<file path="src/rtl/sao_stat_ctb_accum.sv">
// Accumulates per-4x4 SAO edge-offset statistics over one CTB, then drains the four
// category totals serially. Optional saturation/overflow flag under SAO_STAT_SAT_EN.
module sao_stat_ctb_accum #(
  parameter int unsigned diff_clip_bit = 4,
  parameter int unsigned blk_log2      = 8,
  parameter int unsigned ACC_W         = diff_clip_bit + 5 + blk_log2,
  parameter int unsigned CNT_W         = 5 + blk_log2
) (
  input  logic                             clk,
  input  logic                             rst_n,
  input  logic                             start,
  input  logic                             blk_valid,
  output logic                             blk_ready,
  input  logic [4*(diff_clip_bit+5)-1:0]   blk_sum,
  input  logic [4*5-1:0]                   blk_num,
  input  logic                             blk_last,
  output logic                             out_valid,
  input  logic                             out_ready,
  output logic [1:0]                       out_cat,
  output logic signed [ACC_W-1:0]          out_sum,
  output logic [CNT_W-1:0]                 out_num,
  output logic                             busy,
  output logic                             done,
  output logic                             ovf
);

  localparam int unsigned SUM_W = diff_clip_bit + 5;

  typedef enum logic [1:0] {StIdle, StAccum, StDrain} state_e;

  state_e                  state_q, state_d;
  logic signed [ACC_W-1:0] acc_sum_q [4];
  logic signed [ACC_W-1:0] acc_sum_d [4];
  logic [CNT_W-1:0]        acc_num_q [4];
  logic [CNT_W-1:0]        acc_num_d [4];
  logic signed [ACC_W-1:0] blk_ext   [4];
  logic                    out_valid_q, out_valid_d;
  logic [1:0]              out_cat_q, out_cat_d;
  logic                    done_q, done_d;
  logic                    ovf_q, ovf_d;

  always_comb begin
    for (int k = 0; k < 4; k++) begin
      blk_ext[k] = {{(ACC_W-SUM_W){blk_sum[k*SUM_W+SUM_W-1]}}, blk_sum[k*SUM_W +: SUM_W]};
    end
  end

`ifdef SAO_STAT_SAT_EN
  logic signed [ACC_W:0] sum_wide [4];
  logic [3:0]            clamp;

  // One extra bit exposes overflow: top two bits disagree.
  always_comb begin
    for (int k = 0; k < 4; k++) begin
      sum_wide[k] = {acc_sum_q[k][ACC_W-1], acc_sum_q[k]} + {blk_ext[k][ACC_W-1], blk_ext[k]};
      clamp[k]    = sum_wide[k][ACC_W] != sum_wide[k][ACC_W-1];
    end
  end
`endif

  always_comb begin
    state_d     = state_q;
    out_valid_d = out_valid_q;
    out_cat_d   = out_cat_q;
    done_d      = 1'b0;
    ovf_d       = ovf_q;
    for (int k = 0; k < 4; k++) begin
      acc_sum_d[k] = acc_sum_q[k];
      acc_num_d[k] = acc_num_q[k];
    end

    unique case (state_q)
      StIdle: begin
        if (start) begin
          state_d = StAccum;
          ovf_d   = 1'b0;
          for (int k = 0; k < 4; k++) begin
            acc_sum_d[k] = '0;
            acc_num_d[k] = '0;
          end
        end
      end
      StAccum: begin
        if (blk_valid) begin
          for (int k = 0; k < 4; k++) begin
            acc_num_d[k] = acc_num_q[k] + CNT_W'(blk_num[k*5 +: 5]);
`ifdef SAO_STAT_SAT_EN
            if (clamp[k]) begin
              ovf_d        = 1'b1;
              acc_sum_d[k] = sum_wide[k][ACC_W] ? {1'b1, {(ACC_W-1){1'b0}}}
                                                : {1'b0, {(ACC_W-1){1'b1}}};
            end else begin
              acc_sum_d[k] = sum_wide[k][ACC_W-1:0];
            end
`else
            acc_sum_d[k] = acc_sum_q[k] + blk_ext[k];
`endif
          end
          if (blk_last) begin
            state_d     = StDrain;
            out_valid_d = 1'b1;
            out_cat_d   = 2'd0;
          end
        end
      end
      StDrain: begin
        if (out_ready) begin
          out_cat_d = out_cat_q + 2'd1;
          if (out_cat_q == 2'd3) begin
            state_d     = StIdle;
            out_valid_d = 1'b0;
            done_d      = 1'b1;
          end
        end
      end
      default: state_d = StIdle;
    endcase
  end

  always_ff @(posedge clk or negedge rst_n) begin
    if (!rst_n) begin
      state_q     <= StIdle;
      out_valid_q <= 1'b0;
      out_cat_q   <= 2'd0;
      done_q      <= 1'b0;
      ovf_q       <= 1'b0;
      for (int k = 0; k < 4; k++) begin
        acc_sum_q[k] <= '0;
        acc_num_q[k] <= '0;
      end
    end else begin
      state_q     <= state_d;
      out_valid_q <= out_valid_d;
      out_cat_q   <= out_cat_d;
      done_q      <= done_d;
      ovf_q       <= ovf_d;
      for (int k = 0; k < 4; k++) begin
        acc_sum_q[k] <= acc_sum_d[k];
        acc_num_q[k] <= acc_num_d[k];
      end
    end
  end

  assign blk_ready = (state_q == StAccum);
  assign busy      = (state_q != StIdle);
  assign out_valid = out_valid_q;
  assign out_cat   = out_cat_q;
  assign done      = done_q;
  // Accumulators are frozen in DRAIN, so the selected total is stable under backpressure.
  assign out_sum   = out_valid_q ? acc_sum_q[out_cat_q] : '0;
  assign out_num   = out_valid_q ? acc_num_q[out_cat_q] : '0;

`ifdef SAO_STAT_SAT_EN
  assign ovf = ovf_q;
`else
  assign ovf = 1'b0;
`endif

endmodule
</file>
<file path="config.mk">
export PLATFORM = asap7
export DESIGN_NAME = sao_stat_ctb_accum
export DESIGN_NICKNAME = d
export VERILOG_FILES = /design/src/rtl/sao_stat_ctb_accum.sv
export SDC_FILE = /design/constraint.sdc
export NUM_CORES = 1
export LEC_CHECK = 0
export BUFFER_PORTS_ARGS = -buffer_cell BUFx2_ASAP7_75t_R
export CORE_ASPECT_RATIO = 0.5
export CORE_MARGIN = 1.2
export CORE_UTILIZATION = 55
export CORNER = BC
export DETAILED_ROUTE_END_ITERATION = 16
export HOLD_SLACK_MARGIN = 8.0
export PLACE_DENSITY_LB_ADDON = 0.12
export SETUP_SLACK_MARGIN = 5.0
export SKIP_LAST_GASP = 1
export SLEW_MARGIN = 25
export SYNTH_ARGS = -nofsm -noshare
export SYNTH_HDL_FRONTEND = slang
export SYNTH_SLANG_ARGS = --single-unit
</file>
<file path="constraint.sdc">
# times in ps, capacitances in fF
create_clock -name clk -period 260 [get_ports clk]
set_input_delay 39 -clock clk [delete_from_list [all_inputs] [get_ports clk]]
set_output_delay 39 -clock clk [all_outputs]
set_load 5 [all_outputs]
</file>
==> out/metrics.cfg, run 1 <==
[die]
initial_core_util=0.564
die_y_um=14.8
floorplan.die.width_um=27.3
total_die_area_um2=404
coreArea_um2=301
number_of_placement_rows=45
floorplan.io_pins=99

[worst_setup_path]
crit_path_end_kind=output pin
cpMaxStageDelayCell=DFFASRHQNx1_ASAP7_75t_R
critical_path.startpoint_type=flip-flop
critical-path-top-cell-by-count=BUFx6f_ASAP7_75t_R
critical-path-top-delay-family=buffers and inverters
critical_path.max_fanout=8
worst-endpoint-arrival_ps=230
worst-setup-path-type=flip-flop to output pin
critical_path_cell_sequence=BUFx6f > BUFx24 > NAND2x2 > OA211x2 > OA21x2 > BUFx6f
worstPathRequired_ps=221
cp_num_buf_inv=3
max_stage_delay_ps=50

[synth]
synth-adder-area-share=0.0274
synthFlopType=DFFASRHQNx1_ASAP7_75t_R
largest_family_of_logic_cells_by_synthesized_area=compound AO/OA/AOI/OAI gates
postSynthRegisterBits=126
synth_top_cell_area_share=0.281
synth_top_area_cell=DFFASRHQNx1_ASAP7_75t_R
synth_cells=1339
synth_xor_xnor_area_share=0.0923
seq_area_frac_synth=0.281
synth_simple_gate_area_frac=0.222
synthesis.area_um2=170
asyncSetResetFlopFracSynth=1.00
synth.area.top_cells=DFFASRHQNx1_ASAP7_75t_R (28%), XNOR2x2_ASAP7_75t_R (6.4%), OA211x2_ASAP7_75t_R (5.5%)
complex_gate_fraction_of_the_synthesized_area=0.295
yosys.cell_types.count=53
post_synth.cell_area_avg_um2=0.127
ys_warn_count=1

[power]
netsw_w=0.00295
power.internal_w=0.00387
power.clock.fraction=0.156
powerDensity_nw_per_um2=33900
comb_power_share=0.653
power.total_w=0.00682
power.ir.vdd_worst_v=0.00945
share_seq_of_total_power=0.191
cellLeakagePower_nw=125
switching_share=0.433

[clock_tree]
cts_buffers=17
insertion_delay_ps=61
clockBufferDepth=2
cts_num_sinks=126
cts_tree=done
cts.htree.levels=4
cell_chosen_for_the_clock_root=BUFx8_ASAP7_75t_R
path_clk_slew_ps=10

[timing]
final_report_max_slew_violation_count=0
hold_violations_final=0
final-setup-viol-count=25
fmax_mhz=3720
max_slew_margin=0.577
final.setup.worst_slack_ps=-9.07
whs_ps=10.4
timing.clock.skew_ps=7.01
grt_setup_unrepaired=yes
transition_time_at_the_pin_with_the_least_slew_margin_ps=135
min_period_over_period=1.03
final_period_minus_worst_setup_slack_ps=269

[layout]
nets=1683
commonest_non_fill_non_tap_cells_in_the_layout=INVx1_ASAP7_75t_R (139), DFFASRHQNx1_ASAP7_75t_R (126), TIEHIx1_ASAP7_75t_R (126)
layout-area-overhead-vs-synth_pct=18.6
finalInstanceArea_um2=201
layout-drive-gt1-share=0.400
antenna-diode-count=0
layout.cells.most_common=INVx1_ASAP7_75t_R

[global_route]
global_route_wire_length_before_repair_um=6590
global_route.overflow_total=0
pin_count_of_the_biggest_net_entering_global_routing=64
first_global_vias=12800
combined_global_route_utilization_of_all_metal_layers=0.126

[outcome]
status=complete, but fails checks
violated_checks=negative setup slack

[detailed_routing]
number_of_optimization_iterations_in_the_first_detailed_route_pass=6
drt-vias-per-instance=8.25
num_vias=14200
ant_nets=0
route.m4.wl_um=594
wirelength_m2_um=1470
detail_route.drc_violations=0
route.final.wire_length_um=4240
drt_first_iter_violations=358
post_drt_wl_per_cell_um=2.47
wl_m3_um=2080

[placement]
hpwlAfterDp_um=2990
finalWeightedCongestion=0.605
dpl-instance-area_um2=186
port-buffer-count=97

[run]
max_cap_viol_count=0

[min_path]
min_path_type=primary input to flip-flop

-- path summary, 6_finish.rpt --
path	end	start	slack, ps	cells after the start
hold / removal	state_q[0]	blk_last	10	4
min in group asynchronous	acc_num_q[23]	rst_n	15	3
hold reg to reg	acc_num_q[1]	acc_num_q[1]	40	1
max in group asynchronous	acc_num_q[44]	rst_n	214	3
setup / recovery	out_sum[11]	out_cat[0]	-9	6
setup reg to reg	acc_sum_q[48]	acc_sum_q[34]	-7	10
-- what timing repair did --
item	in CTS	in global routing
hold buffers	12	0
pin swaps	39	30
setup buffers	12	11
endpoints found under the setup margin	44	53
endpoints found under the hold margin	28	0
gates resized for setup	113	5
cloned	10	0
-- final cells by class --
type / count / area, um2
tap: 90 / 2.62
timing repair buffer: 222 / 22.4
inverter: 151 / 6.82
fill: 1613 / 99.7
clock buffer: 20 / 5.89
multi-input combinational: 968 / 109
sequential: 126 / 47.8
tie: 127 / 5.55
clock inverter: 11 / 0.977
-- metrics by stage --
step                      worst slack, ps  utilization  cells  TNS (ps)
after floorplan                     -4.20            -   1464     -4.20
after global placement              -10.8        0.618   1639     -10.8
after detailed placement            -12.5        0.618   1639     -14.6
after CTS                           -10.8        0.665   1704      -163
after global routing                -17.1        0.669   1715      -352
final                               -9.07        0.669   1715     -84.9
-- power groups by stage --
stage,clock network [W],registers (W),logic [W]
after CTS,0.00107,0.00130,0.00438
after global placement,0,0.00130,0.00395
after global routing,0.00109,0.00132,0.00461
after detailed placement,0,0.00131,0.00399
final,0.00106,0.00130,0.00446
after floorplan,0,0.00120,0.00346
-- metal layers --
layer  global-route usage  part of all wire  up-vias
M5                 0.0238             0.024        0
M1                      -                 -     5090
M2                  0.297              0.35     7809
M3                  0.252              0.49     1139
M7                      0                 0        -
M6                      0                 0        0
M4                 0.0373              0.14      113
-- logic make-up (layout without fill, tap and decap cells) --
| logic type | count (synthesis) | count (layout) |
|---|---|---|
| AOI/OAI and AO/OA | 436 | 436 |
| and+or+nand+nor | 404 | 404 |
| xor gates and xnor gates | 97 | 97 |
| other | 2 | 127 |
| DFF | 126 | 126 |
| adders and majority gates | 31 | 31 |
| buffers and inverters | 243 | 404 |
-- cell usage after synthesis (20+ instances only) --
master	count
AND2x2_ASAP7_75t_R	52
AND3x1_ASAP7_75t_R	86
AO21x1_ASAP7_75t_R	96
AO22x1_ASAP7_75t_R	20
AOI21x1_ASAP7_75t_R	21
BUFx2_ASAP7_75t_R	79
DFFASRHQNx1_ASAP7_75t_R	126
INVx1_ASAP7_75t_R	140
MAJx2_ASAP7_75t_R	23
NAND2x1_ASAP7_75t_R	106
NOR2x1_ASAP7_75t_R	34
OA211x2_ASAP7_75t_R	80
OA21x2_ASAP7_75t_R	71
OAI21x1_ASAP7_75t_R	79
OR2x2_ASAP7_75t_R	22
OR3x1_ASAP7_75t_R	35
XNOR2x2_ASAP7_75t_R	68
XOR2x2_ASAP7_75t_R	21
-- sequential cells by signal, indices dropped and copies added (netlist names) --
signal	cells
acc_sum_q	68
acc_num_q	52
state_q	2
done	1
out_cat	2
out_valid	1
-- tightest hold or removal path, cell delays in order --
cell                 delay (ps)
BUFx2_ASAP7_75t_R            10
BUFx2_ASAP7_75t_R            12
NAND2x1_ASAP7_75t_R           7
AO21x1_ASAP7_75t_R           14
(Power assumes the default switching activity.)
==> run 2, diff against run 1 <==
==> constraint.sdc (replaced) <==
# times in ps, capacitances in fF
create_clock -name clk -period 260 [get_ports clk]
set_input_delay 13 -clock clk [delete_from_list [all_inputs] [get_ports clk]]
set_output_delay 13 -clock clk [all_outputs]
set_load 5 [all_outputs]
==> run 2 against run 1 <==
Against the previous run:
- the run still ends with negative setup slack unresolved
- clock skew down 0.64 ps
- non-clock buffer count is 100 higher
- cell area grew 1.9%
- final cell count up 5.9%
- total power down 2.0%
- maximum frequency up 0.68%
- first-iteration DRC count increased by 9.8%
- clock power barely moved
- critical endpoint is now acc_sum_q[48]
- largest power group unchanged
==> out/metrics.cfg, run 2 (same netlist as run 1, synthesis figures left out) <==
[clock_tree]
cts_buffers=17
cell_chosen_for_the_clock_root=BUFx8_ASAP7_75t_R
cts_num_sinks=126
clockBufferDepth=2
cts.htree.levels=4
insertion_delay_ps=62
cts_tree=done
path_clk_slew_ps=10

[min_path]
min_delay_worst_endpoint=acc_sum_q[39]
hold-path-cell-count=5
min_path_type=primary input to flip-flop
worst_hold_startpoint=blk_sum[14]

[detailed_routing]
detail_route.drc_violations=0
wirelength_m2_um=1480
num_vias=14500
drt_first_iter_violations=393
route.m4.wl_um=552
post_drt_wl_per_cell_um=2.36
route.final.wire_length_um=4290
number_of_optimization_iterations_in_the_first_detailed_route_pass=4
wl_m3_um=2150
ant_nets=0
drt-vias-per-instance=8.01

[layout]
finalInstanceArea_um2=205
final_util=0.682
multi_input_logic_area_um2=108
stdcell_count=1816
antenna-diode-count=0
seq_area_um2=47.8
largest_reg_flops=68
layout-drive-gt1-share=0.426
top_regs=acc_sum_q (68), acc_num_q (52)
layout.filler_cells=1568
nets=1783
layout.cells.most_common=BUFx2_ASAP7_75t_R
layout-area-overhead-vs-synth_pct=20.8
commonest_non_fill_non_tap_cells_in_the_layout=BUFx2_ASAP7_75t_R (219), INVx1_ASAP7_75t_R (140), DFFASRHQNx1_ASAP7_75t_R (126), TIEHIx1_ASAP7_75t_R (126), NAND2x1_ASAP7_75t_R (105)
max_flop_register=acc_sum_q

[power]
cellLeakagePower_nw=124
power.ir.vdd_worst_v=0.00955
powerDensity_nw_per_um2=32600

[worst_setup_path]
worst-endpoint-arrival_ps=311
r2r-start=acc_sum_q[34]
worst-setup-path-type=flip-flop to flip-flop
worst-r2r-setup-slack_ps=-7
worstPathRequired_ps=303
critical_path.startpoint_type=flip-flop
reg2reg_to=acc_sum_q[48]
crit_path_end_kind=flip-flop
worstRegToRegCells=10
critical_path.max_fanout=2

[placement]
finalWeightedCongestion=0.600
dpl-instance-area_um2=184
hpwlAfterDp_um=2930
numPlacedInstances=1621
port-buffer-count=97
post-place-ws_ps=-8.28

[timing]
final.setup.worst_slack_ps=-7.24
final-setup-viol-count=1
grt_setup_unrepaired=yes
transition_time_at_the_pin_with_the_least_slew_margin_ps=163
timing.clock.skew_ps=6.37
hold_violations_final=0
fmax_mhz=3740
final_report_max_slew_violation_count=0
final_period_minus_worst_setup_slack_ps=267
max_slew_margin=0.492
min_period_over_period=1.03

[global_route]
first_global_vias=13200
global_route.overflow_total=0
global_route_wire_length_before_repair_um=6570
pin_count_of_the_biggest_net_entering_global_routing=65
combined_global_route_utilization_of_all_metal_layers=0.124

[die]
initial_core_util=0.564
floorplan.io_pins=99
floorplan.die.width_um=27.3
number_of_placement_rows=45
coreArea_um2=301
total_die_area_um2=404
die_y_um=14.8

[outcome]
status=complete, but fails checks
violated_checks=negative setup slack

[run]
max_cap_viol_count=0

[run 2: changes by cell type in the layout (fill, tap and decap cells not counted), sizes merged]
cell | before | now
BUF | 242 | 343
INV | 162 | 161
CKINVDC | 0 | 1
[run 2: per-stage QoR]
stage | power, W | setup TNS (ps) | hold WS (ps)
after detailed placement | 0.00525 | -8.28 | 30.2
after floorplan | 0.00466 | -4.20 | -3.90
after global placement | 0.00520 | -7.79 | 30.7
after global routing | 0.00689 | -28.3 | 9.22
final | 0.00669 | -7.24 | 9.60
after CTS | 0.00652 | -10.2 | 8.04
[run 2: worst max-delay path by stage]
stage | cells past startpoint | start | to
after floorplan | 10 | acc_sum_q[34] | acc_sum_q[48]
after global placement | 10 | acc_sum_q[34] | acc_sum_q[48]
after detailed placement | 10 | acc_sum_q[34] | acc_sum_q[48]
after CTS | 10 | acc_sum_q[34] | acc_sum_q[48]
after global routing | 10 | acc_sum_q[34] | acc_sum_q[48]
final | 10 | acc_sum_q[34] | acc_sum_q[48]
[run 2: repair_timing]
action	in CTS	in global routing
setup buffers	12	14
setup endpoints to repair	22	58
endpoints found under the hold margin	116	4
cloned	1	4
pin swaps	21	18
hold buffers	132	1
resized for setup	1	23
[run 2: worst max-delay path, stage by stage, from the launching register on]
cell                     delay (ps)
DFFASRHQNx1_ASAP7_75t_R          43
INVx1_ASAP7_75t_R                12
AND2x2_ASAP7_75t_R               18
FAx1_ASAP7_75t_R                 16
MAJx2_ASAP7_75t_R                28
OA221x2_ASAP7_75t_R              27
OR2x6_ASAP7_75t_R                19
OR5x1_ASAP7_75t_R                31
OA211x2_ASAP7_75t_R              28
OR3x1_ASAP7_75t_R                22
OAI21x1_ASAP7_75t_R               6
[run 2: final cells by class]
class,count,area share
Clock inverter,11,0.00582
Sequential cell,126,0.233
Multi-Input combinational cell,968,0.528
Tie cell,127,0.0271
Inverter,151,0.0330
Timing Repair Buffer,322,0.131
Clock buffer,21,0.0291
Tap cell,90,0.0128
[run 2: per-layer routing]
| layer | share of wire | track usage | vias up |
|---|---|---|---|
| M7 | 0 | 0 | - |
| M6 | 0 | 0 | 0 |
| M5 | 0.025 | 0.0264 | 0 |
| M4 | 0.13 | 0.0278 | 120 |
| M3 | 0.50 | 0.256 | 1107 |
| M2 | 0.34 | 0.293 | 8027 |
| M1 | - | - | 5292 |
[run 2: power by group]
part / switching (W) / internal (W) / total (W) / leakage, nW
Combinational: 0.00215 / 0.00216 / 0.00431 / 104
Sequential: 0.000361 / 0.000944 / 0.00131 / 13.2
Clock: 0.000395 / 0.000677 / 0.00107 / 6.69
==> run 3, diff against run 2 <==
CORE_ASPECT_RATIO = 1.75   (was 0.5)
GPL_TIMING_DRIVEN = 0   (was unset)
RECOVER_POWER = 25   (was unset)
==> run 3 against run 2 <==
Against the previous run:
- the flow still finishes with violations (negative setup slack)
- highest routed layer is now M7
- critical endpoint unchanged
- combinational power increased by 3%
- clock power about the same
- clock skew up 8.3 ps
- global-route usage rose by 1.7 points
- register-to-register slack got worse by 3 ps
- maximum frequency decreased by 1.1%
==> out/metrics.cfg, run 3 (same netlist as run 1, synthesis figures left out) <==
[die]
initial_core_util=0.560
floorplan.io_pins=99
die_y_um=25.6
total_die_area_um2=402
coreArea_um2=304
floorplan.die.width_um=15.7
number_of_placement_rows=85

[timing]
timing.clock.skew_ps=14.6
final_report_max_slew_violation_count=0
grt_setup_unrepaired=yes
fin_setup_tns_ps=-13.1
min_period_over_period=1.04
fmax_mhz=3700
transition_time_at_the_pin_with_the_least_slew_margin_ps=209
final.setup.worst_slack_ps=-10.3
max_slew_margin=0.347
final_period_minus_worst_setup_slack_ps=270
whs_ps=6.96
final-setup-viol-count=3
hold_violations_final=0

[min_path]
min_path_type=primary input to flip-flop

[power]
powerDensity_nw_per_um2=32100
cellLeakagePower_nw=125
power.ir.vdd_worst_v=0.00965

[clock_tree]
insertion_delay_ps=68
cts_tree=done
path_clk_slew_ps=10
clockBufferDepth=2
cell_chosen_for_the_clock_root=BUFx8_ASAP7_75t_R
cts_num_sinks=126
cts.htree.levels=4
cts_buffers=17

[global_route]
global_route_wire_length_before_repair_um=7100
first_global_vias=13400
combined_global_route_utilization_of_all_metal_layers=0.141
pin_count_of_the_biggest_net_entering_global_routing=54
global_route.overflow_total=0

[outcome]
violated_checks=negative setup slack
status=complete, but fails checks

[worst_setup_path]
worstPathRequired_ps=301
critical_path.max_fanout=3
critical_path.startpoint_type=flip-flop
worst-setup-path-type=flip-flop to flip-flop
crit_path_end_kind=flip-flop
worst-endpoint-arrival_ps=311

[detailed_routing]
detail_route.drc_violations=0
ant_nets=0
drt-vias-per-instance=7.57
post_drt_wl_per_cell_um=2.41
drt_first_iter_violations=349
number_of_optimization_iterations_in_the_first_detailed_route_pass=4
num_vias=14700
route.final.wire_length_um=4690

[layout]
antenna-diode-count=0
max_flop_register=acc_sum_q
commonest_non_fill_non_tap_cells_in_the_layout=BUFx2_ASAP7_75t_R (309), INVx1_ASAP7_75t_R (137), DFFASRHQNx1_ASAP7_75t_R (126), TIEHIx1_ASAP7_75t_R (126), NAND2x1_ASAP7_75t_R (106)
largest_reg_flops=68
layout-area-overhead-vs-synth_pct=23.3
top_regs=acc_sum_q (68), acc_num_q (52)
layout.cells.most_common=BUFx2_ASAP7_75t_R
layout-drive-gt1-share=0.445
nets=1835
layout.filler_cells=1661

[placement]
finalWeightedCongestion=0.637
hpwlAfterDp_um=3480
port-buffer-count=96

[run]
max_cap_viol_count=0

run 3: critical path: stages (launching register included):
cell                     delay, ps
DFFASRHQNx1_ASAP7_75t_R         46
INVx1_ASAP7_75t_R               12
AND2x2_ASAP7_75t_R              18
FAx1_ASAP7_75t_R                16
MAJx2_ASAP7_75t_R               26
OA221x2_ASAP7_75t_R             26
OR2x6_ASAP7_75t_R               20
OR5x1_ASAP7_75t_R               30
OA211x2_ASAP7_75t_R             28
OR3x1_ASAP7_75t_R               22
OAI21x1_ASAP7_75t_R              7
run 3: path summary, 6_finish.rpt:
kind	depth (start not counted)	startpoint	slack [ps]	endpoint
setup / recovery	10	acc_sum_q[34]	-10	acc_sum_q[48]
hold / removal	6	blk_sum[5]	7	acc_sum_q[56]
setup reg to reg	10	acc_sum_q[34]	-10	acc_sum_q[48]
hold reg to reg	1	acc_num_q[1]	39	acc_num_q[1]
max in group asynchronous	8	rst_n	105	acc_sum_q[5]
min in group asynchronous	6	rst_n	21	acc_sum_q[58]
run 3: area by class of cell:
cell class                 instances  area (um2)  share of cell area
clock buffer                      23        6.17              0.0294
sequential                       126        47.8               0.228
tie                              127        5.55              0.0265
multi-input combinational        968         109               0.518
buffer                            92        7.42              0.0354
clock inverter                     8       0.685             0.00327
tap                              170        4.96              0.0237
timing repair buffer             282        21.6               0.103
inverter                         151        6.82              0.0326
run 3: per-stage QoR:
step / utilization / power (W) / area, um2 / setup WS [ps] / instances
6_report: 0.690 / 0.00672 / 210 / -10.3 / 1947
5_1_grt: 0.690 / 0.00691 / 210 / -15.5 / 1947
4_1_cts: 0.683 / 0.00660 / 207 / -10.6 / 1922
3_5_place_dp: 0.619 / 0.00529 / 188 / -16.6 / 1732
3_3_place_gp: 0.617 / 0.00527 / 187 / -15.8 / 1730
2_1_floorplan: - / 0.00466 / 175 / -4.20 / 1464
run 3: layer usage:
layer | wire, um | track usage
M2 | 1410 | 0.283
M3 | 2580 | 0.326
M4 | 500 | 0.0242
M5 | 183 | 0.0432
M6 | 2 | 0
M7 | 23 | 0.00465
run 3: repair_timing:
action,in CTS,in global routing
pin swaps,23,22
endpoints found under the setup margin,31,63
hold buffers,132,11
resized for setup,7,21
endpoints found under the hold margin,161,13
setup buffers,27,14
run 3: power breakdown:
part | switching (W) | internal (W)
Combinational | 0.00230 | 0.00212
Sequential | 0.000285 | 0.000944
Clock | 0.000378 | 0.000693
